`src/rtl/instr_fetch_unit.sv`:
```
// Fetch stage: owns the PC, addresses the asynchronous instruction ROM and
// loads the IF/ID pipeline register with start-up, stall, flush, redirect and halt handling.
module instr_fetch_unit #(
  parameter int                    ADDR_WIDTH = 10,
  parameter int                    DATA_WIDTH = 32,
  parameter logic [31:0]           RESET_PC   = 32'h0000_0000,
  parameter logic [DATA_WIDTH-1:0] NOP_INSTR  = DATA_WIDTH'(32'h0000_0013)
) (
  input  logic                  CLK,
  input  logic                  RST_n,
  input  logic                  ENABLE,
  input  logic                  stall,
  input  logic                  flush,
  input  logic                  branch_taken,
  input  logic [31:0]           branch_target,
  output logic [ADDR_WIDTH-1:0] imem_addr,
  input  logic [DATA_WIDTH-1:0] imem_data,
  output logic [31:0]           pc_if,
  output logic [31:0]           pc_id,
  output logic [DATA_WIDTH-1:0] instr_id,
  output logic                  valid_id,
  output logic                  halted,
  output logic                  misalign_err
);

  typedef enum logic [1:0] {
    IDLE = 2'd0,
    RUN  = 2'd1,
    HALT = 2'd2
  } state_t;

  state_t                  state_q;
  // PC is kept word-aligned, so only bits [31:2] are stored
  logic [29:0]             pc_q;
  logic [31:0]             pc_id_q;
  logic [DATA_WIDTH-1:0]   instr_id_q;
  logic                    valid_id_q;
  logic                    halted_q;
  logic                    misalign_q;
  logic [29:0]             pc_inc_d;
  logic                    out_of_range_d;

  assign pc_inc_d       = pc_q + 30'd1;
  assign out_of_range_d = (pc_q[29:ADDR_WIDTH] != '0);

  assign imem_addr    = pc_q[ADDR_WIDTH-1:0];
  assign pc_if        = {pc_q, 2'b00};
  assign pc_id        = pc_id_q;
  assign instr_id     = instr_id_q;
  assign valid_id     = valid_id_q;
  assign halted       = halted_q;
  assign misalign_err = misalign_q;

  always_ff @(posedge CLK) begin
    if (!RST_n) begin
      state_q    <= IDLE;
      pc_q       <= RESET_PC[31:2];
      pc_id_q    <= 32'h0000_0000;
      instr_id_q <= NOP_INSTR;
      valid_id_q <= 1'b0;
      halted_q   <= 1'b0;
      misalign_q <= 1'b0;
    end else begin
      misalign_q <= 1'b0;
      case (state_q)
        IDLE: begin
          state_q <= ENABLE ? RUN : IDLE;
        end
        RUN: begin
          if (branch_taken) begin
            pc_q       <= branch_target[31:2];
            instr_id_q <= NOP_INSTR;
            valid_id_q <= 1'b0;
            misalign_q <= |branch_target[1:0];
          end else if (flush) begin
            instr_id_q <= NOP_INSTR;
            valid_id_q <= 1'b0;
            if (!stall && ENABLE) begin
              pc_q <= pc_inc_d;
            end else begin
              pc_q <= pc_q;
            end
          end else if (stall || !ENABLE) begin
            pc_q <= pc_q;
          end else if (out_of_range_d) begin
            // Fetch ran past the ROM end: park here until redirected
            state_q    <= HALT;
            halted_q   <= 1'b1;
            instr_id_q <= NOP_INSTR;
            valid_id_q <= 1'b0;
          end else begin
            pc_id_q    <= pc_if;
            instr_id_q <= imem_data;
            valid_id_q <= 1'b1;
            pc_q       <= pc_inc_d;
          end
        end
        HALT: begin
          if (branch_taken) begin
            state_q    <= RUN;
            halted_q   <= 1'b0;
            pc_q       <= branch_target[31:2];
            instr_id_q <= NOP_INSTR;
            valid_id_q <= 1'b0;
            misalign_q <= |branch_target[1:0];
          end else begin
            halted_q <= 1'b1;
          end
        end
        default: begin
          state_q    <= IDLE;
          halted_q   <= 1'b0;
          instr_id_q <= NOP_INSTR;
          valid_id_q <= 1'b0;
        end
      endcase
    end
  end

endmodule

```
`config.mk`:
```
export PLATFORM = ihp-sg13g2
export DESIGN_NAME = instr_fetch_unit
export DESIGN_NICKNAME = d
export VERILOG_FILES = /design/src/rtl/instr_fetch_unit.sv
export SDC_FILE = /design/constraint.sdc
export NUM_CORES = 1
export LEC_CHECK = 0
export BUFFER_PORTS_ARGS = -buffer_cell sg13g2_buf_4
export CAP_MARGIN = 20
export CORE_MARGIN = 30
export CORE_UTILIZATION = 52
export CTS_BUF_LIST = sg13g2_buf_16
export DETAILED_ROUTE_END_ITERATION = 12
export PLACE_DENSITY = 0.88
export SYNTH_ARGS = -nofsm -noshare
export SYNTH_HDL_FRONTEND = slang
export SYNTH_SLANG_ARGS = --single-unit
export TNS_END_PERCENT = 30
```
`constraint.sdc`:
```
create_clock -name CLK -period 1.8 [get_ports CLK]
set_input_delay 0.18 -clock CLK [delete_from_list [all_inputs] [get_ports CLK]]
set_output_delay 0.18 -clock CLK [all_outputs]
set_load 0.03 [all_outputs]
```
Word-level counts from Yosys, hierarchy flattened
Cells that the tools add are included.

Register bits after elaboration: 97. Logic and storage cells: 70.

$add $sub $neg: 1. Equal/unequal tests: 10. Muxes and demuxes: 32. Bitwise logic cells: 5. Reduce and logical (&&, ||, !) cells: 15.

Operator list (count): $mux 30 (6); $mux 32 (5); $pmux 32 s3 (1); $pmux 30 s2 (1); $add 30x1->30 const B (1); $reduce_and 5->1 (4); $reduce_bool 20->1 (1); $ne 4x4->1 const B (3); $mux 1 (11); $mux 2 (5); $ne 2x2->1 const B (5); $pmux 1 s3 (2); $pmux 2 s3 (1); $reduce_and 3->1 (2); $not 1->1 (5); $reduce_or 2->1 (2); $eq 2x1->1 const B (1); $eq 2x2->1 const B (1); $logic_not 1->1 (2); $logic_not 2->1 (1); $reduce_bool 2->1 (1); $logic_and 1x1->1 (1); $logic_or 1x1->1 (1).

Logic depth before layout (Yosys ltp)
Gate-level depths: netlist of run 1.

Depth after elaboration: 6. Mapped depth: 10. Gate-level depth less buffers: 6.

Least setup slack after synthesis of run 1
Ideal clock, no wire load.

Path type: register to register. Start point: register pc_q[16]. End point: register instr_id_q[1], in the netlist instr_id[1]. Library setup time: 0.126 ns. Data arrival time: 1.336 ns. Data required time: 1.674 ns. Path slack: 0.338 ns. Stages on the path, launching flop included: 9. Path buffers: 2. Cells stage by stage: dfrbpq_1 nor4_2 nand3_1 or2_1 buf_4 nor4_2 buf_8 nor2b_2 o21ai_1.

Cells in the longest elaborated chain, start to end: 6.

Ends and longest elaborated chain: start: declaration (line 34) `logic [29:0] pc_q;`; start signal: assignment (line 57) `pc_q <= RESET_PC[31:2];`; start signal: assignment (line 71) `pc_q <= branch_target[31:2];`; start signal: assignment (line 79) `pc_q <= pc_inc_d;`; $reduce_bool 20->1 (line 44) `assign out_of_range_d = (pc_q[29:ADDR_WIDTH] != '0);`; $mux 32 (line 85) `end else if (out_of_range_d) begin`; $mux 32 (line 83) `end else if (stall || !ENABLE) begin`; $mux 32 (line 75) `end else if (flush) begin`; $mux 32 (line 70) `if (branch_taken) begin`; $pmux 32 s3 (line 65) `case (state_q)`; end signal: assignment (line 93) `instr_id_q <= imem_data;`; end: declaration (line 36) `logic [DATA_WIDTH-1:0] instr_id_q;`.

Every way passes these cells. The select of a mux whose other input is x is not followed. A chain may end at the register's enable or synchronous reset.

Worst setup path in the final report of run 1
Start point: register pc_q[16]. End point: register instr_id_q[3], in the netlist instr_id[3].

The elaborated chain is that of the path after synthesis.

==> results of run 1 <==
[registers in the layout (all words and copies together) (netlist names)]
signal and cells:
state_q 2, misalign_err 1, pc_id 30, valid_id 1
pc_q 30, halted 1, instr_id 32
[final cells by class]
cell class | instances | area [um^2] | share of cell area
flip-flops and latches | 97 | 4752 | 0.3677
multi-input cells | 371 | 3547 | 0.2745
repair buffers | 232 | 2979 | 0.2305
clock buffers | 17 | 771.1 | 0.05967
tie cells | 101 | 733.0 | 0.05672
clock inverters | 15 | 81.65 | 0.006318
inverters | 11 | 59.88 | 0.004633
[layer usage]
layer / track usage / vias to the layer above
Metal1: - / 2449
Metal2: 0.2321 / 2200
Metal3: 0.1294 / 173
Metal4: 0.003055 / 0
Metal5: 0 / -
[synth_stat cells (all sizes together), types with 11 or more instances]
cell type and instances:
nand2b 18, a21oi 43, nor3 12, a21o 11, nand2 36, nor4 11
inv 11, dfrbpq 97, a22oi 44, nor2b 11, and2 37, o21ai 49
nor2 54, buf 60, nand3 12
[stage by stage]
stage          power (W)  hold WS [ns]  setup slack, ns  utilization
6_report        0.005504        0.1277           0.1014       0.7702
5_1_grt         0.005647        0.1251         0.005888       0.7702
4_1_cts         0.005523        0.1223           0.1233       0.7702
3_5_place_dp    0.003461        0.2674           0.1279       0.7194
3_3_place_gp    0.003447        0.2663           0.2116       0.7194
2_1_floorplan   0.003260        0.2943           0.3383            -
[final timing paths]
path,start,to,slack (ns),cells after the start
worst min register to register,pc_id[17],pc_id[17],0.27,1
worst max register to register,pc_q[16],instr_id[3],0.10,7
worst min-delay path,branch_taken,state_q[1],0.13,2
worst max-delay path,pc_q[16],instr_id[3],0.10,7
[cell families after synthesis]
| family | Yosys count | share of synthesized area |
|---|---|---|
| AND/OR/NAND/NOR | 219 | 0.2267 |
| AO/OA/AOI/OAI | 151 | 0.1697 |
| flip-flops | 97 | 0.5340 |
| buffers and inverters | 71 | 0.06586 |
| other | 2 | 0.001631 |
| multiplexers | 1 | 0.002039 |
[power breakdown]
group	switching [W]	internal, W
clock	0.000671	0.00139
sequential	0.0000373	0.00296
combinational	0.000253	0.000191
[cells in the final DEF, fill, tap and decap left out, drive strengths merged, types with 5 or more instances in the layout]
cell type / instances
inv: 26
o21ai: 49
and4: 9
nor4: 11
a21oi: 43
buf: 249
nand3: 12
nand2b: 18
nor2: 54
a21o: 11
nand2: 36
and3: 9
nor2b: 11
nand4: 5
and2: 37
dfrbpq: 97
tiehi: 97
a22oi: 44
nor3: 12
==> flow_summary.toml, run 1 <==
[route]
highest_layer = "Metal4"
vias_per_cell = 5.713
drc = 0
wirelength_metal2_mm = 13.05
metal4_length_um = 924
wire_per_inst_um = 28.59
drt_pass1_iterations = 4
ant_nets = 0
wl_metal3_mm = 10.16
vias = 4822
drt_first_iter_violations = 317
drt_wl_total_mm = 24.13

[cells_and_area]
num_antenna_cells = 0
drive_gt1_frac = 0.2464
final_nets = 901
design_area_um2 = 12920
finalNonFillerCells = 844
fillers = 687
syn2layout_area_growth_pct = 45.22

[power_and_ir_drop]
leakage_nw = 353.0
peakVddDrop_uv = 15250
p_per_area_nw_per_um2 = 425.9

[setup_path]
critPathCaptureType = "register"
critPathMaxFanout = 8
max_stage_delay_ns = 0.36
required_ns = 1.88
cp_cell_sequence = "nor4_2 > nand3_1 > or2_1 > nor4_2 > buf_2 > a22oi_1 > nor2_1"
critPathLaunchType = "register"
critPathKind = "reg2reg"
cp_top_family = "simple AND/OR/NAND/NOR gates"
cp.arrival_ns = 1.78
path_buf_inv = 1
slowest_stage = "nor4_2"
crit_top_cell = "nor4_2"

[placed_design]
placed_cells = 812
gp_congestion = 0.6008
place_area_um2 = 12070
hpwlAfterDp_mm = 20.07
io_buffers = 174

[logic_synthesis]
ys_seq_elements = 97
synthDistinctLibCells = 31
synthFlopType = "dfrbpq_1"
yosys-top-cells-area = "dfrbpq_1 53%, a22oi_1 5.4%, o21ai_1 5.0%, nor2_1 4.4%, a21oi_1 4.4%"
ys_warn_count = 1
yosysSeqAreaShare = 0.5340
synth_area_leader_cell = "dfrbpq_1"
synthCells = 541
syn_avg_cell_area_um2 = 16.45
synth_area_um2 = 8900
synth.top_cell.area_share = 0.5340

[global_routing]
grt_pass1_vias = 4799
grt_max_degree = 17
grt_overflow = 0
grt_usage = 0.08829
antenna_found_initial = 0
grt_pass1_wl_mm = 35.76

[outcome]
status = "finished with violations"
violations = "fanout limit"

[clock_tree]
cts.sinks = 97
root_buffer = "buf_16"
cts_made_buffers = 17
worstSkewPairLatency_ns = 0.22
cts_buffer_depth = 2
cts_resized = 0
cts_tree = "done"
htreeDepth = 4
hold_buffers = 0
cts_setup_buffers = 0
path_clk_slew_ns = 0.03

[floorplanning]
die_y_um = 190.8
dieArea_um2 = 36410
rows = 34
io_pins = 179
tapCellCount = 0
start_util = 0.5304
die_w_um = 190.8
core-area_um2 = 16780

[timing]
period_needed_ns = 1.699
fmax_mhz = 588.7
hold_viol_final = 0
finalSetupViolations = 0
maxSlewHeadroom = 0.8438
period_share = 0.9437
drv_fanout = 1
drv_slew = 0
worstMarginPinSlew_ns = 0.3917
rsz0062_at_grt = "false"
skew_ns = 0.009709
tns_ns = 0

[flow_run]
maxCapViolCount = 0

[worst_hold_path]
min_path_type = "in2reg"
Power figures use the tool's default switching activity.
==> inputs of run 2 (changes only) <==
--- a/config.mk
+++ b/config.mk
@@ -7,7 +7,6 @@
 export LEC_CHECK = 0
 export BUFFER_PORTS_ARGS = -buffer_cell sg13g2_buf_4
 export CAP_MARGIN = 20
-export CORE_MARGIN = 30
 export CORE_UTILIZATION = 52
 export CTS_BUF_LIST = sg13g2_buf_16
 export DETAILED_ROUTE_END_ITERATION = 12
==> run 2 against run 1 <==
Compared with the run above:
- the run still ends with fanout limit unresolved
- sequential power about the same
- global-route usage is 1.9 points higher
- combinational power fell by 1%
- largest power group unchanged
==> flow_summary.toml, run 2 (same netlist as run 1, synthesis figures left out) <==
[clock_tree]
cts_resized = 0
hold_buffers = 0
cts_setup_buffers = 0
cts.sinks = 97
cts_made_buffers = 17
cts_tree = "done"
htreeDepth = 4
cts_buffer_depth = 2
path_clk_slew_ns = 0.03
root_buffer = "buf_16"
worstSkewPairLatency_ns = 0.21

[floorplanning]
tapCellCount = 0
die_w_um = 165.8
rows = 34
dieArea_um2 = 27500
io_pins = 179
core-area_um2 = 16780
die_y_um = 165.8
start_util = 0.5304

[route]
drt_first_iter_violations = 228
wirelength_metal2_mm = 12.04
vias = 4795
wl_metal3_mm = 9.096
drt_pass1_iterations = 4
drc = 0
metal4_length_um = 917
vias_per_cell = 5.688
ant_nets = 0
drt_wl_total_mm = 22.06
wire_per_inst_um = 26.17

[setup_path]
r2r_cells = 7
cp.arrival_ns = 1.73
required_ns = 1.86
critPathCaptureType = "register"
critPathKind = "reg2reg"
critPathMaxFanout = 8
critPathLaunchType = "register"

[cells_and_area]
regArea_um2 = 4752
syn2layout_area_growth_pct = 44.89
multi_input_area_um2 = 3547
final_nets = 900
mostFrequentLayoutCell = "buf_4"
drive_gt1_frac = 0.2456
final_core_util = 0.7685
largest_reg_flops = 32
mostFrequentLayoutCells = "174 x buf_4, 97 x dfrbpq_1, 97 x tiehi"
num_antenna_cells = 0
fillers = 714

[worst_hold_path]
whs_path_depth = 2
min_path_type = "in2reg"

[global_routing]
grt_overflow = 0
grt_max_degree = 17
grt_usage = 0.1074
grt_pass1_wl_mm = 34.17
grt_pass1_vias = 4775
antenna_found_initial = 0

[power_and_ir_drop]
p_sw_w = 0.0009714
pwr-share-seq = 0.544
leakage_nw = 348.1
internal_power_w = 0.004543
netSwitchingFraction = 0.1762
p_per_area_nw_per_um2 = 427.6
pwr-share-clk = 0.376
p_comb_frac = 0.080
peakVddDrop_uv = 23150

[outcome]
violations = "fanout limit"
status = "finished with violations"

[placed_design]
gp_congestion = 0.5631
hpwlAfterDp_mm = 17.52
io_buffers = 174

[flow_run]
maxCapViolCount = 0

[timing]
drv_fanout = 1
period_share = 0.9273
tns_ns = 0
worstMarginPinSlew_ns = 0.2737
finalSetupViolations = 0
fmax_mhz = 599.1
period_needed_ns = 1.669
skew_ns = 0.005674
drv_slew = 0
maxSlewHeadroom = 0.8908
rsz0062_at_grt = "false"
hold_viol_final = 0
run 2: area by class of cell:
type | instances | area share
clock buffer | 17 | 0.05980
clock inverter | 15 | 0.006332
inverter | 11 | 0.004643
multi-input combinational | 371 | 0.2751
sequential | 97 | 0.3685
tie | 101 | 0.05685
timing repair buffer | 231 | 0.2288
run 2: layer usage:
layer,track usage,vias up,share of wire
Metal5,0,-,0.000045
Metal2,0.2911,2189,0.55
Metal4,0.002957,2,0.042
Metal1,-,2436,-
Metal3,0.1528,168,0.41
run 2: worst paths after layout:
| check | from | to | slack [ns] |
|---|---|---|---|
| worst max register to register | pc_q[1] | pc_q[25] | 0.13 |
| worst min-delay path | branch_taken | state_q[1] | 0.12 |
| worst max-delay path | pc_q[1] | pc_q[25] | 0.13 |
| worst min register to register | pc_id[30] | pc_id[30] | 0.27 |
run 2: through the flow:
step	instances	setup WS [ns]	cell area, um^2	hold WS (ns)	power [W]
after floorplan	640	0.3383	9618	0.2943	0.003260
after global placement	811	0.2806	12040	0.2668	0.003442
after detailed placement	811	0.1792	12040	0.2683	0.003455
after CTS	843	0.1292	12890	0.1188	0.005530
after global routing	843	0.02528	12890	0.1188	0.005662
final	843	0.1308	12890	0.1230	0.005514
run 2: worst max-delay path, cell delays in order (launching register included):
cell and delay, ns:
dfrbpq_1 0.27, and4_1 0.29, and2_1 0.18, and4_1 0.26
buf_1 0.18, a21o_1 0.14, a21oi_1 0.07, nor4_1 0.13
run 2: power by group through the flow:
stage	combinational [W]	clock, W	sequential (W)
finish	0.000440	0.00207	0.00300
global route	0.000479	0.00218	0.00300
CTS	0.000434	0.00210	0.00300
detailed placement	0.000431	0	0.00302
global placement	0.000420	0	0.00302
floorplan	0.000214	0	0.00305
